## src/rtl/serdes_pkg.sv

```systemverilog
// ---------------------------------------------------------------------------
// serdes_pkg
// Constants shared by the 9-bit serializer and its matching deserializer:
// frame width, idle comma code, idle K flag and the link-up state encoding.
// ---------------------------------------------------------------------------
package serdes_pkg;

    localparam int          PAYLOAD_W = 8;
    localparam int          FW        = PAYLOAD_W + 1;
    localparam logic [7:0]  IDLE_CODE = 8'hBC;
    localparam logic        IDLE_K    = 1'b1;

    typedef enum logic [0:0] {
        WARMUP = 1'b0,
        RUN    = 1'b1
    } serdes_state_e;

endpackage : serdes_pkg

```

## src/rtl/serdes_hold_buf.sv

```systemverilog
// ---------------------------------------------------------------------------
// serdes_hold_buf
// One-entry holding buffer with valid/ready on the write side. A word may be
// pushed while full only when the owner signals that the entry is being
// drained on the same edge (drain_ok_i), which gives bubble-free transfers.
//
// Ports:
//   clk, reset      clock, asynchronous active-high reset
//   push_valid_i    writer offers push_data_i
//   push_data_i     word to store
//   push_ready_o    entry can take a word this cycle
//   drain_ok_i      owner pops the entry on this edge if it is full
//   pop_i           owner takes the stored word on this edge
//   full_o          entry holds a word
//   pop_data_o      stored word
// ---------------------------------------------------------------------------
module serdes_hold_buf #(
    parameter int W = 9
) (
    input  logic         clk,
    input  logic         reset,
    input  logic         push_valid_i,
    input  logic [W-1:0] push_data_i,
    output logic         push_ready_o,
    input  logic         drain_ok_i,
    input  logic         pop_i,
    output logic         full_o,
    output logic [W-1:0] pop_data_o
);

    logic         full_q;
    logic         full_d;
    logic [W-1:0] data_q;
    logic [W-1:0] data_d;
    logic         push_s;

    assign push_ready_o = !full_q || drain_ok_i;
    assign push_s       = push_valid_i && push_ready_o;
    assign full_o       = full_q;
    assign pop_data_o   = data_q;

    // Next buffer contents: a push wins over a pop, so full stays set when
    // the entry is drained and refilled on the same edge.
    always_comb begin
        full_d = full_q;
        data_d = data_q;
        if (push_s) begin
            full_d = 1'b1;
            data_d = push_data_i;
        end else if (pop_i) begin
            full_d = 1'b0;
        end else begin
            full_d = full_q;
        end
    end

    // Buffer state register.
    always_ff @(posedge clk or posedge reset) begin
        if (reset) begin
            full_q <= 1'b0;
            data_q <= '0;
        end else begin
            full_q <= full_d;
            data_q <= data_d;
        end
    end

endmodule : serdes_hold_buf

```

## src/rtl/serializador_tx.sv

```systemverilog
// ---------------------------------------------------------------------------
// serializador_tx
// Transmit serializer for the 9-bit link. Parallel words (payload + K flag)
// enter through valid/ready, go through a one-entry holding buffer and are
// sent MSB-first as FW-bit frames: K flag first, then in[BITS-1]..in[0].
// DK marks the cycle carrying the K bit. Idle comma frames fill every slot
// without a pending word, and IDLE_FRAMES of them are forced after reset so
// the receiver can lock before payload arrives.
//
// Ports:
//   clk       clock
//   reset     asynchronous active-high reset
//   in        payload word
//   in_DK     K flag of the payload word (1 = control symbol)
//   valid_in  in/in_DK hold a word to send
//   ready     a word offered this cycle is accepted on the next edge
//   data      serial bit stream (registered)
//   DK        frame marker, high with the K bit (registered)
// ---------------------------------------------------------------------------
module serializador_tx #(
    parameter int BITS        = 8,
    parameter int IDLE_FRAMES = 4
) (
    input  logic            clk,
    input  logic            reset,
    input  logic [BITS-1:0] in,
    input  logic            in_DK,
    input  logic            valid_in,
    output logic            ready,
    output logic            data,
    output logic            DK
);

    import serdes_pkg::*;

    localparam int                  FRAME_W   = BITS + 1;
    localparam int                  CNT_W     = $clog2(FRAME_W);
    localparam logic [CNT_W-1:0]    CNT_LAST  = CNT_W'(FRAME_W - 1);
    localparam int                  IDLE_W    = $clog2(IDLE_FRAMES + 2);
    localparam logic [IDLE_W-1:0]   IDLE_LAST = IDLE_W'(IDLE_FRAMES);
    localparam logic [BITS-1:0]     IDLE_WORD = BITS'(IDLE_CODE);

    serdes_state_e        state_q;
    serdes_state_e        state_d;
    logic [CNT_W-1:0]     cnt_q;
    logic [CNT_W-1:0]     cnt_d;
    logic [IDLE_W-1:0]    idle_cnt_q;
    logic [IDLE_W-1:0]    idle_cnt_d;
    logic [FRAME_W-1:0]   shreg_q;
    logic [FRAME_W-1:0]   shreg_d;
    logic                 data_q;
    logic                 data_d;
    logic                 dk_q;
    logic                 dk_d;

    logic                 boundary_s;
    logic                 warm_done_s;
    logic                 drain_ok_s;
    logic                 load_buf_s;
    logic                 count_idle_s;
    logic                 buf_full_s;
    logic [FRAME_W-1:0]   buf_word_s;
    logic [FRAME_W-1:0]   next_frame_s;

    assign boundary_s  = (cnt_q == CNT_LAST);
    assign warm_done_s = (idle_cnt_q == IDLE_LAST);
    // Only a RUN boundary lets a full buffer take a new word; the last
    // WARMUP boundary drains the buffer but keeps ready low.
    assign drain_ok_s  = (state_q == RUN) && boundary_s;

    serdes_hold_buf #(
        .W (FRAME_W)
    ) u_hold_buf (
        .clk          (clk),
        .reset        (reset),
        .push_valid_i (valid_in),
        .push_data_i  ({in_DK, in}),
        .push_ready_o (ready),
        .drain_ok_i   (drain_ok_s),
        .pop_i        (load_buf_s),
        .full_o       (buf_full_s),
        .pop_data_o   (buf_word_s)
    );

    // FSM state register.
    always_ff @(posedge clk or posedge reset) begin
        if (reset) begin
            state_q <= WARMUP;
        end else begin
            state_q <= state_d;
        end
    end

    // FSM next state: leave WARMUP at the boundary that would load idle
    // frame IDLE_FRAMES+1.
    always_comb begin
        state_d = state_q;
        case (state_q)
            WARMUP: begin
                if (boundary_s && warm_done_s) begin
                    state_d = RUN;
                end else begin
                    state_d = WARMUP;
                end
            end
            RUN:     state_d = RUN;
            default: state_d = WARMUP;
        endcase
    end

    // FSM outputs: which frame source the next boundary uses, and whether
    // that boundary counts as a forced idle frame.
    always_comb begin
        load_buf_s   = 1'b0;
        count_idle_s = 1'b0;
        case (state_q)
            WARMUP: begin
                load_buf_s   = boundary_s && warm_done_s && buf_full_s;
                count_idle_s = boundary_s && !warm_done_s;
            end
            RUN: begin
                load_buf_s   = boundary_s && buf_full_s;
                count_idle_s = 1'b0;
            end
            default: begin
                load_buf_s   = 1'b0;
                count_idle_s = 1'b0;
            end
        endcase
    end

    // Frame selection: buffered word or idle comma.
    always_comb begin
        next_frame_s = {IDLE_K, IDLE_WORD};
        if (load_buf_s) begin
            next_frame_s = buf_word_s;
        end else begin
            next_frame_s = {IDLE_K, IDLE_WORD};
        end
    end

    // Shifter next state. At a boundary the K bit goes straight to the
    // output register and the rest of the frame is parked in the shifter,
    // so bit k is on data during cycle k after the load edge.
    always_comb begin
        cnt_d      = cnt_q;
        shreg_d    = shreg_q;
        data_d     = data_q;
        dk_d       = dk_q;
        idle_cnt_d = idle_cnt_q;
        if (boundary_s) begin
            cnt_d   = '0;
            shreg_d = {next_frame_s[FRAME_W-2:0], 1'b0};
            data_d  = next_frame_s[FRAME_W-1];
            dk_d    = 1'b1;
        end else begin
            cnt_d   = cnt_q + 1'b1;
            shreg_d = {shreg_q[FRAME_W-2:0], 1'b0};
            data_d  = shreg_q[FRAME_W-1];
            dk_d    = 1'b0;
        end
        if (count_idle_s) begin
            idle_cnt_d = idle_cnt_q + 1'b1;
        end else begin
            idle_cnt_d = idle_cnt_q;
        end
    end

    // Shifter, counters and output registers. cnt resets to the last
    // position so the first edge after reset loads a frame.
    always_ff @(posedge clk or posedge reset) begin
        if (reset) begin
            cnt_q      <= CNT_LAST;
            idle_cnt_q <= '0;
            shreg_q    <= '0;
            data_q     <= 1'b0;
            dk_q       <= 1'b0;
        end else begin
            cnt_q      <= cnt_d;
            idle_cnt_q <= idle_cnt_d;
            shreg_q    <= shreg_d;
            data_q     <= data_d;
            dk_q       <= dk_d;
        end
    end

    assign data = data_q;
    assign DK   = dk_q;

endmodule : serializador_tx

```

## config.mk

```make
export PLATFORM = asap7
export DESIGN_NAME = serializador_tx
export DESIGN_NICKNAME = d
export VERILOG_FILES = /design/src/rtl/serdes_pkg.sv /design/src/rtl/serdes_hold_buf.sv /design/src/rtl/serializador_tx.sv
export SDC_FILE = /design/constraint.sdc
export NUM_CORES = 1
export LEC_CHECK = 0
export ABC_AREA = 1
export CAP_MARGIN = 15
export CORE_MARGIN = 0.75
export CORE_UTILIZATION = 59
export CORNER = WC
export CTS_CLUSTER_DIAMETER = 30
export DETAILED_ROUTE_END_ITERATION = 7
export DONT_BUFFER_PORTS = 1
export PLACE_DENSITY = 0.73
export SETUP_SLACK_MARGIN = 15.0
export SKIP_CTS_REPAIR_TIMING = 1
export SLEW_MARGIN = 30
export SYNTH_ARGS = -nofsm -noshare
export SYNTH_HDL_FRONTEND = slang
export SYNTH_SLANG_ARGS = --single-unit
```

## constraint.sdc

```tcl
# times in ps, capacitances in fF
create_clock -name clk -period 600 [get_ports clk]
set_clock_uncertainty 15 [all_clocks]
set_input_delay 0 -clock clk [delete_from_list [all_inputs] [get_ports clk]]
set_output_delay 0 -clock clk [all_outputs]
set_load 0.5 [all_outputs]
```

# Word-level counts from Yosys, hierarchy flattened
# Cells that the tools add are included.
totals:
  ff_bits: 29
  in_bits: 12
  out_inout_bits: 3
  elab_cells: 34
classes:
  n_addsub: 2
  n_eq_ne: 2
  n_mux: 11
  bitwise: 1
  reduce_logical: 10
op_table:
  columns: ["operator", "n"]
  rows:
  - ["$mux 9", 2]
  - ["$logic_and 1x1->1", 6]
  - ["$pmux 1 s2", 3]
  - ["$mux 1", 5]
  - ["$add 4x1->4 const B", 1]
  - ["$eq 4x4->1 const B", 1]
  - ["$mux 4", 1]
  - ["$add 3x1->3 const B", 1]
  - ["$eq 3x3->1 const B", 1]
  - ["$logic_not 1->1", 2]
  - ["$reduce_bool 2->1", 1]
  - ["$logic_or 1x1->1", 1]
  - ["$not 1->1", 1]

# Depth between registers and ports, before layout
# Gate-level depths: netlist (run 1).
depth:
  word_depth: 6
  mapped_depth: 7
  mapped_depth_nobuf: 6

# By module
# From an unflattened synthesis (run 1), not the netlist that was laid out.
hier_totals:
  hier_cells: 140
  area_unflattened_um2: 21.054
by_module_without_submodules:
  columns: ["module", "n_inst", "cells_each", "area_per_inst_um2", "seq_area_each_um2"]
  rows:
  - ["serializador_tx", 1, 86, 13.822, 6.823]
  - ["serdes_hold_buf", 1, 54, 7.232, 3.791]

# Worst setup path before layout (run 1)
# No wires, ideal clock.
synth_path:
  kind: "flip-flop to flip-flop"
  from: "register cnt_q[2]"
  to: "register shreg_q[2]"
  setup_time_ps: 38.5
  arrival_time_ps: 312.1
  required_time_ps: 546.5
  setup_slack_ps: 234.5
  stages_incl_launch_ff: 7
  path_buffers: 0
  period_less_slack_ps: 365.5
  cell_sequence: "DFFASRHQNx1 -> INVx3 -> NOR2x2 -> NAND2x2 -> AOI211x1 -> INVx2 -> OAI21x1"
synth_via:
  elab_chain_len: 6
  word_cells_on_any_way: 7
  classes_between: "eq/ne (1); mux (3); reduce/logical (3)"
synth_rtl:
  columns: ["element", "line", "rtl"]
  rows:
  - ["start: declaration", "serializador_tx.sv:45", "logic [CNT_W-1:0] cnt_q;"]
  - ["start signal: assignment", "serializador_tx.sv:179", "cnt_q <= cnt_d;"]
  - ["$eq 4x4->1 *", "serializador_tx.sv:65", "assign boundary_s = (cnt_q == CNT_LAST);"]
  - ["$logic_and 1x1->1 (2 in a row)", "serializador_tx.sv:118", "load_buf_s = boundary_s && warm_done_s && buf_full_s;"]
  - ["$pmux 1 s2", "serializador_tx.sv:116", "case (state_q)"]
  - ["$mux 9", "serializador_tx.sv:135", "if (load_buf_s) begin"]
  - ["$mux 9 *", "serializador_tx.sv:151", "if (boundary_s) begin"]
  - ["net shreg_d[2]", "serializador_tx.sv:50", "logic [FRAME_W-1:0] shreg_d;"]
  - ["end signal: assignment", "serializador_tx.sv:181", "shreg_q <= shreg_d;"]
  - ["end: declaration", "serializador_tx.sv:49", "logic [FRAME_W-1:0] shreg_q;"]
# The timed path passes the listed nets; every way through them passes the cells marked *.
# A chain may end at the register's enable or synchronous reset.

# Worst setup path in the final report (run 1)
layout_path:
  from: "register cnt_q[2]"
  to: "register u_hold_buf.data_q[7] (netlist: u_hold_buf.pop_data_o[7])"
layout_via:
  elab_chain_len: 4
layout_rtl:
  columns: ["element", "line", "rtl"]
  rows:
  - ["$eq 4x4->1", "serializador_tx.sv:65", null]
  - ["$logic_and 1x1->1", "serializador_tx.sv:69", "assign drain_ok_s = (state_q == RUN) && boundary_s;"]
  - ["$logic_or 1x1->1", "serdes_hold_buf.sv:37", "assign push_ready_o = !full_q || drain_ok_i;"]
  - ["net ready", "serializador_tx.sv:29", "output logic ready,"]
  - ["$logic_and 1x1->1", "serdes_hold_buf.sv:38", "assign push_s = push_valid_i && push_ready_o;"]
  - ["end signal: assignment", "serdes_hold_buf.sv:64", "data_q <= data_d;"]
  - ["end: declaration", "serdes_hold_buf.sv:33", "logic [W-1:0] data_q;"]
# The timed path passes the listed nets, and every way through them passes these cells.

==> impl_metrics.toml, run 1 <==
[yosys]
syn_avg_cell_area_um2 = 0.162
yosysWarnings = 1
synth-compound-area-share_pct = 14.4
synth.yosys.seq_area_share_pct = 52.8
synthXorXnorAreaFrac_pct = 3.19
synth_comb_area_leader = "simple AND/OR/NAND/NOR gates"
syn_inst = 124
synth_cell_types = 21
synth-adder-area-share_pct = 0
synth_seq_cells = 28
synth_area_um2 = 20.1
yosys.area_share.simple_pct = 23.6

[finish]
diodes = 0
stdcell_count = 250
synthToLayoutAreaGrowth_pct = 32.8
fin_nets = 221
mostFrequentLayoutCells = "BUFx2 (57), DFFASRHQNx1 (28), TIEHIx1 (28), INVx1 (18), NAND2x1 (15)"
drive_gt1_share_pct = 37.5
final_common_cell = "BUFx2"
fill_cells = 132

[die]
start_util_pct = 61.3
ios = 15
rows = 21
die_y_um = 7.34
fp.dieW_um = 7.34
coreArea_um2 = 32.8
fp.dieArea_um2 = 53.8

[clock_network]
path_clk_slew_ps = 70
htree_levels = 1
cts_tree = "built"
cts.sinks = 28
clock_latency_ps = 80
clockBufferDepth = 2
cts_root_buf = "BUFx2"
cts_buffers = 3

[worst_setup_path]
reg2reg_depth = 10
rrSetupSlack_ps = 122
startpoint_type = "flop"
crit_path_end_kind = "flop"
cp-endpoint = "u_hold_buf.pop_data_o[7]"
crit_path_start = "cnt_q[2]"
critPathKind = "flop to flop"
cp_max_fo = 12
rr_endpoint = "u_hold_buf.pop_data_o[7]"
cp.required_ps = 640
cp.arrival_ps = 518
rr_startpoint = "cnt_q[2]"

[outcome]
status = "completed"

[power]
p_per_area_mw_per_mm2 = 2410
swShare_pct = 34.7
p_int_w = 0.0000418
power.switching_w = 0.0000223
power_frac_comb_pct = 23.2
pwr-share-seq_pct = 49.6
vdd_drop_max_v = 0.00235
p_leak_nw = 244
clkPwrFrac_pct = 27.2

[timing]
rsz0062_at_grt = "false"
setup_tns_ps = 0
period_needed_ps = 478
hold_slack_ps = 4.25
slew_violations = 0
setup_viol = 0
finalCritPeriodShare_pct = 79.7
max_slew_margin_pct = 35.9
finalHoldViolations = 0
worstMarginPinSlew_ps = 205
fmax_ghz = 2.09
timing.final.ws_setup_ps = 122

[routing]
via_per_inst = 5.32
wirelength_um = 344
wl_per_cell_um = 1.38
drc = 0
drt-pass1-iter-count = 3
ant_nets = 0
drt_iter0_markers = 13
via_count = 1331

[global_route]
overflow = 0
grt_pass1_vias = 1027
grt_use_total_pct = 7.12
grt_max_degree = 29
grt_pass1_wl_um = 458

[placement]
placed_cells = 191
gp_routability_congestion = 0.545
place_ws_ps = 184
dp.final_hpwl_um = 205
place.port_buffers = 0

[run]
maxCapViolations = 0

[worst_hold_path]
hold_path_class = "input port to flop"
-- power by group through the flow --
stage	Combinational (W)	Sequential (W)	Clock [W]
2_1_floorplan	0.00000785	0.0000327	0
3_3_place_gp	0.00000791	0.0000328	0
3_5_place_dp	0.00000804	0.0000329	0
4_1_cts	0.00000806	0.0000319	0.0000178
5_1_grt	0.0000158	0.0000321	0.0000190
6_report	0.0000149	0.0000319	0.0000175
-- logic make-up (layout without fill, tap and decap cells) --
logic type             Yosys count  count (layout)
other                            1              28
AO/OA/AOI/OAI                   25              25
AND/OR/NAND/NOR                 43              43
XOR/XNOR                         4               4
flip-flops                      28              28
buffers and inverters           23              80
-- routing by layer --
metal | track usage, % | part of all wire [%] | vias up | wire length (µm)
M1 | - | - | 526 | -
M2 | 15.5 | 35 | 730 | 120
M3 | 14.4 | 55 | 70 | 189
M4 | 2.35 | 8.7 | 5 | 30
M5 | 2.98 | 0.87 | 0 | 3
M6 | 0 | 0 | 0 | 0
M7 | 0 | 0 | - | 0
-- cell usage after synthesis --
library cell / n / area, µm²
BUFx3: 2 / 0.175
AOI211x1: 1 / 0.175
AND3x1: 1 / 0.0875
NAND2x2: 1 / 0.146
OR4x1: 1 / 0.102
NOR2x1: 4 / 0.350
INVx1: 18 / 0.787
NAND2x1: 15 / 1.31
AND2x2: 8 / 0.700
NOR2x2: 2 / 0.292
INVx3: 1 / 0.0729
AOI21x1: 7 / 0.816
INVx2: 1 / 0.0583
TIEHIx1: 1 / 0.0437
AND2x4: 1 / 0.146
OAI21x1: 14 / 1.63
XOR2x2: 4 / 0.642
DFFASRHQNx1: 28 / 10.6
NAND3x1: 10 / 1.60
BUFx2: 1 / 0.0729
AO21x1: 3 / 0.262
-- worst max-delay path, cell delays in order (launching register included) --
cell	delay, ps
DFFASRHQNx1	121
INVx3	27
NOR2x2	27
NAND2x2	37
OAI21x1	42
BUFx3	52
BUFx4f	41
NAND3x1	16
BUFx2	33
NAND2x1	14
BUFx2	29
-- state kept, by name (all words and copies together) (netlist names) --
| register | flops |
|---|---|
| u_hold_buf.full_o | 1 |
| data | 1 |
| u_hold_buf.pop_data_o | 9 |
| shreg_q | 8 |
| DK | 1 |
| cnt_q | 4 |
| state_q | 1 |
| idle_cnt_q | 3 |
-- metrics by stage --
stage          power [W]  utilization (%)  instance area [µm²]
6_report       0.0000644             81.4                 26.7
5_1_grt        0.0000669             81.4                 26.7
4_1_cts        0.0000578             69.0                 22.6
3_5_place_dp   0.0000409             68.1                 22.3
3_3_place_gp   0.0000407             68.1                 22.3
2_1_floorplan  0.0000406                -                 21.3
-- layout make-up --
cell class / instances / area (µm²) / share of cell area [%]
clock buffers: 3 / 0.219 / 0.820
clock inverters: 1 / 0.0729 / 0.273
inverters: 20 / 0.919 / 3.44
multi-input cells: 72 / 8.27 / 31.0
flip-flops and latches: 28 / 10.6 / 39.8
well taps: 42 / 1.22 / 4.59
tie cells: 28 / 1.22 / 4.59
repair buffers: 56 / 4.14 / 15.5
-- how the worst min path moves through the flow --
stage	slack, ps	to	startpoint	cells past startpoint
after CTS	-104	u_hold_buf.full_o	valid_in	2
after global routing	4	u_hold_buf.pop_data_o[6]	in[6]	6
final	4	u_hold_buf.pop_data_o[6]	in[6]	6
after detailed placement	-3	u_hold_buf.pop_data_o[1]	in[1]	2
after floorplan	-5	u_hold_buf.pop_data_o[8]	in_DK	2
after global placement	-4	u_hold_buf.pop_data_o[6]	in[6]	2
Note: power is estimated with default switching activity, not from simulation.
==> inputs of run 2 (changes only) <==
clock period = 470 ps   (was 600 ps; I/O delays follow)
==> run 2 against run 1 <==
Compared with the run above: worst setup slack got worse by 91 ps; critical path depth decreased by 2; global-route usage about the same; wire length increased by 0.29%; via count decreased by 2.5%; flip-flop and latch count unchanged; first-iteration DRC count increased by 46%; final area decreased by 0.49%; sequential power increased by 28%; clock power increased by 48%; utilization decreased by 0.40 points.
==> impl_metrics.toml, run 2 (same netlist as run 1, synthesis figures left out) <==
[finish]
drive_gt1_share_pct = 37.1
mostFrequentLayoutCells = "BUFx2 (54), DFFASRHQNx1 (28), TIEHIx1 (28), INVx1 (17), NAND2x1 (15)"
largest_reg_flops = 9
final_common_cell = "BUFx2"
synthToLayoutAreaGrowth_pct = 32.1
fin_nets = 218
diodes = 0

[placement]
gp_routability_congestion = 0.553
place.port_buffers = 0
dp.final_hpwl_um = 211

[die]
rows = 21
fp.dieArea_um2 = 53.8
die_y_um = 7.34
start_util_pct = 61.3
coreArea_um2 = 32.8
ios = 15
fp.dieW_um = 7.34

[timing]
worstMarginPinSlew_ps = 161
finalCritPeriodShare_pct = 93.3
fmax_ghz = 2.28
max_slew_margin_pct = 49.6
slew_violations = 0
setup_tns_ps = 0
setup_viol = 0
period_needed_ps = 439
rsz0062_at_grt = "false"
finalHoldViolations = 0

[clock_network]
path_clk_slew_ps = 68
clock_latency_ps = 75
htree_levels = 1
cts.sinks = 28
clockBufferDepth = 2
cts_root_buf = "BUFx2"
cts_buffers = 3
cts_tree = "built"

[global_route]
grt_pass1_vias = 1086
grt_use_total_pct = 7.13
grt_max_degree = 18
overflow = 0
grt_pass1_wl_um = 468

[power]
total_power_w = 0.0000836
p_leak_nw = 243
clkPwrFrac_pct = 31.0
power.switching_w = 0.0000268
p_int_w = 0.0000566
vdd_drop_max_v = 0.00253
power_frac_comb_pct = 20.2
pwr-share-seq_pct = 48.8
swShare_pct = 32.1
p_per_area_mw_per_mm2 = 3150

[worst_hold_path]
min-delay-start = "in[7]"
min_to = "u_hold_buf.pop_data_o[7]"
hold_path_class = "input port to flop"
min_path_cells = 6

[worst_setup_path]
rr_startpoint = "cnt_q[2]"
startpoint_type = "flop"
critPathKind = "flop to flop"
cp.arrival_ps = 471
cp.required_ps = 502
rrSetupSlack_ps = 31
reg2reg_depth = 8
crit_path_end_kind = "flop"
cp_max_fo = 12
rr_endpoint = "u_hold_buf.pop_data_o[2]"

[routing]
route.m3.wl_um = 199
drt-pass1-iter-count = 4
drt_iter0_markers = 19
drc = 0
wirelength_um = 345
route.m4.wl_um = 31
via_count = 1298
via_per_inst = 5.26
m2Wirelength_um = 110
wl_per_cell_um = 1.40
ant_nets = 0

[outcome]
status = "completed"

[run]
maxCapViolations = 0
[run 2: changes by cell type in the layout (fill, tap and decap cells not counted)]
cell    change
INVx3       -1
BUFx2       -3
BUFx3       +1
BUFx4f      -1
INVx2       +1
BUFx8       +1
INVx1       -1
[run 2: per-layer routing]
layer / vias up / track usage [%] / share of wire [%]
M7: - / 0 / 0
M6: 0 / 0 / 0
M5: 0 / 1.96 / 1.2
M4: 7 / 2.84 / 9.0
M3: 68 / 14.9 / 58
M2: 703 / 15.4 / 32
M1: 520 / - / -
[run 2: cell type report]
type / count / area, µm²
sequential: 28 / 10.6
inverter: 20 / 0.933
clock buffer: 4 / 0.394
fill: 123 / 6.21
timing repair buffer: 53 / 3.89
tie: 28 / 1.22
tap: 42 / 1.22
multi-input combinational: 72 / 8.27
[run 2: power groups by stage]
stage	Sequential, W	Combinational (W)	Clock (W)
2_1_floorplan	0.0000417	0.00000999	0
3_3_place_gp	0.0000419	0.0000102	0
3_5_place_dp	0.0000420	0.0000103	0
4_1_cts	0.0000408	0.0000104	0.0000266
5_1_grt	0.0000410	0.0000179	0.0000279
6_report	0.0000408	0.0000169	0.0000259
[run 2: how the worst max path moves through the flow]
stage / from / end / cells past startpoint
2_1_floorplan: cnt_q[2] / shreg_q[2] / 6
3_3_place_gp: cnt_q[2] / shreg_q[2] / 6
3_5_place_dp: cnt_q[2] / shreg_q[7] / 6
4_1_cts: cnt_q[2] / shreg_q[7] / 6
5_1_grt: cnt_q[2] / u_hold_buf.pop_data_o[2] / 8
6_report: cnt_q[2] / u_hold_buf.pop_data_o[2] / 8
[run 2: through the flow]
step,hold WS (ps),instance area (µm²),setup slack [ps],util (%),instances
floorplan,-5.16,21.3,104,-,151
detailed placement,-3.44,22.4,52.7,68.4,192
global placement,-3.97,22.4,66.5,68.4,192
CTS,-101,22.8,46.9,69.6,196
finish,7.80,26.6,31.3,81.0,247
global route,4.35,26.6,18.3,81.0,247
[run 2: worst max-delay path, cell delays in order, from the launching register on]
cell	delay, ps
DFFASRHQNx1	121
INVx3	27
NOR2x2	26
NAND2x2	37
OAI21x1	25
BUFx2	76
NAND3x1	23
BUFx2	37
NAND2x1	18
==> inputs of run 3 (changes only) <==
CORE_MARGIN = unset   (was 0.75)
RECOVER_POWER = 25   (was unset)
==> run 3 against run 2 <==
Compared with the run above: final area is 2.1% lower; largest cell class unchanged; critical path type unchanged; largest power group unchanged; highest routed layer unchanged; utilization is 1.7 points lower; clock power hardly changed.
==> impl_metrics.toml, run 3 (same netlist as run 1, synthesis figures left out) <==
[routing]
route.m4.wl_um = 30
wirelength_um = 330
via_per_inst = 5.39
route.m3.wl_um = 172
drc = 0
wl_per_cell_um = 1.38
via_count = 1294
drt_iter0_markers = 25
m2Wirelength_um = 122
ant_nets = 0
drt-pass1-iter-count = 2

[finish]
seq_area_um2 = 10.6
fill_cells = 143
drive_gt1_share_pct = 34.3
multi_input_area_um2 = 8.27
synthToLayoutAreaGrowth_pct = 29.4
fin_nets = 211
final_common_cell = "BUFx2"
mostFrequentLayoutCells = "BUFx2 (49), DFFASRHQNx1 (28), TIEHIx1 (28), INVx1 (18), NAND2x1 (15)"
largest_reg_flops = 9
diodes = 0
fin_util_pct = 79.4

[worst_setup_path]
cp.depth = 8
cp_max_fo = 12
crit_path_end_kind = "flop"
cp.required_ps = 504
critical_path.cell_chain = "INVx3 > NOR2x2 > NAND2x2 > OAI21x1 > BUFx2 > NAND3x1 > BUFx2 > NAND2x1"
cpMostUsedCell = "BUFx2"
startpoint_type = "flop"
cp.buffers_inverters = 3
critPathKind = "flop to flop"
crit_path_top_delay_cell = "DFFASRHQNx1"
cp_top_family = "buffers and inverters"
reg2reg_depth = 8
cp.arrival_ps = 465
max_stage_delay_ps = 120

[outcome]
status = "completed"

[global_route]
grt_pass1_vias = 1098
grt_pass1_wl_um = 458
overflow = 0
grt_use_total_pct = 5.89
grt_max_degree = 16

[die]
coreArea_um2 = 32.8
start_util_pct = 61.3
fp.dieArea_um2 = 61.4
rows = 21
ios = 15
die_y_um = 7.84
fp.dieW_um = 7.84

[power]
pwr-share-seq_pct = 49.2
swShare_pct = 32.2
clkPwrFrac_pct = 31.4
p_int_w = 0.0000560
power.switching_w = 0.0000267
vdd_drop_max_v = 0.00259
p_per_area_mw_per_mm2 = 3190
power_frac_comb_pct = 19.3
p_leak_nw = 232

[timing]
timing.final.ws_setup_ps = 38.8
rsz0062_at_grt = "false"
hold_slack_ps = 0.615
setup_viol = 0
fmax_ghz = 2.32
finalHoldViolations = 0
max_slew_margin_pct = 36.4
period_needed_ps = 431
worstMarginPinSlew_ps = 203
setup_tns_ps = 0
slew_violations = 0
finalCritPeriodShare_pct = 91.7

[clock_network]
clock_latency_ps = 76
cts_tree = "built"
htree_levels = 1
path_clk_slew_ps = 70
cts_buffers = 3
clockBufferDepth = 2
cts.sinks = 28
cts_root_buf = "BUFx2"

[placement]
gp_routability_congestion = 0.514
dp.final_hpwl_um = 212
place_ws_ps = 58.2
place.port_buffers = 0

[worst_hold_path]
hold_path_class = "input port to asynchronous set/reset pin"

[run]
maxCapViolations = 0
-- run 3: layer usage --
layer | vias up | track usage, % | part of all wire (%)
M3 | 77 | 12.3 | 52
M2 | 706 | 12.5 | 37
M1 | 506 | - | -
M4 | 5 | 2.29 | 9.1
M6 | 0 | 0 | 0
M7 | - | 0 | 0
M5 | 0 | 1.87 | 1.2
-- run 3: worst register-to-register path, stage by stage, from the launching register on --
cell	delay, ps
DFFASRHQNx1	120
INVx3	27
NOR2x2	26
NAND2x2	36
OAI21x1	26
BUFx2	76
NAND3x1	28
BUFx2	36
NAND2x1	16
-- run 3: final cells by class --
class                   count  share of cell area [%]
multi-input cells          72                    31.8
tie cells                  28                    4.71
flip-flops and latches     28                    40.8
clock buffers               4                    1.51
inverters                  20                    3.53
repair buffers             46                    12.9
well taps                  42                    4.71
-- run 3: power groups by stage --
stage	Clock [W]	Sequential [W]	Combinational, W
final	0.0000261	0.0000408	0.0000160
after global routing	0.0000278	0.0000409	0.0000168
after CTS	0.0000266	0.0000408	0.0000104
after detailed placement	0	0.0000420	0.0000104
after global placement	0	0.0000419	0.0000102
after floorplan	0	0.0000417	0.00000999
-- run 3: through the flow --
step / cell area, µm² / power, W / std cells
after detailed placement: 22.4 / 0.0000523 / 192
after global placement: 22.4 / 0.0000521 / 192
final: 26.0 / 0.0000829 / 240
after global routing: 26.0 / 0.0000856 / 240
after floorplan: 21.3 / 0.0000517 / 151
after CTS: 22.8 / 0.0000777 / 196
-- run 3: path summary, 6_finish.rpt --
check	slack, ps	endpoint	from
worst max register to register	39	u_hold_buf.pop_data_o[5]	cnt_q[2]
max in group asynchronous	353	cnt_q[3]	reset
min in group clk	5	u_hold_buf.pop_data_o[3]	in[3]
worst min register to register	60	data	u_hold_buf.pop_data_o[8]
worst min-delay path	0.6	shreg_q[6]	reset
worst max-delay path	39	u_hold_buf.pop_data_o[5]	cnt_q[2]
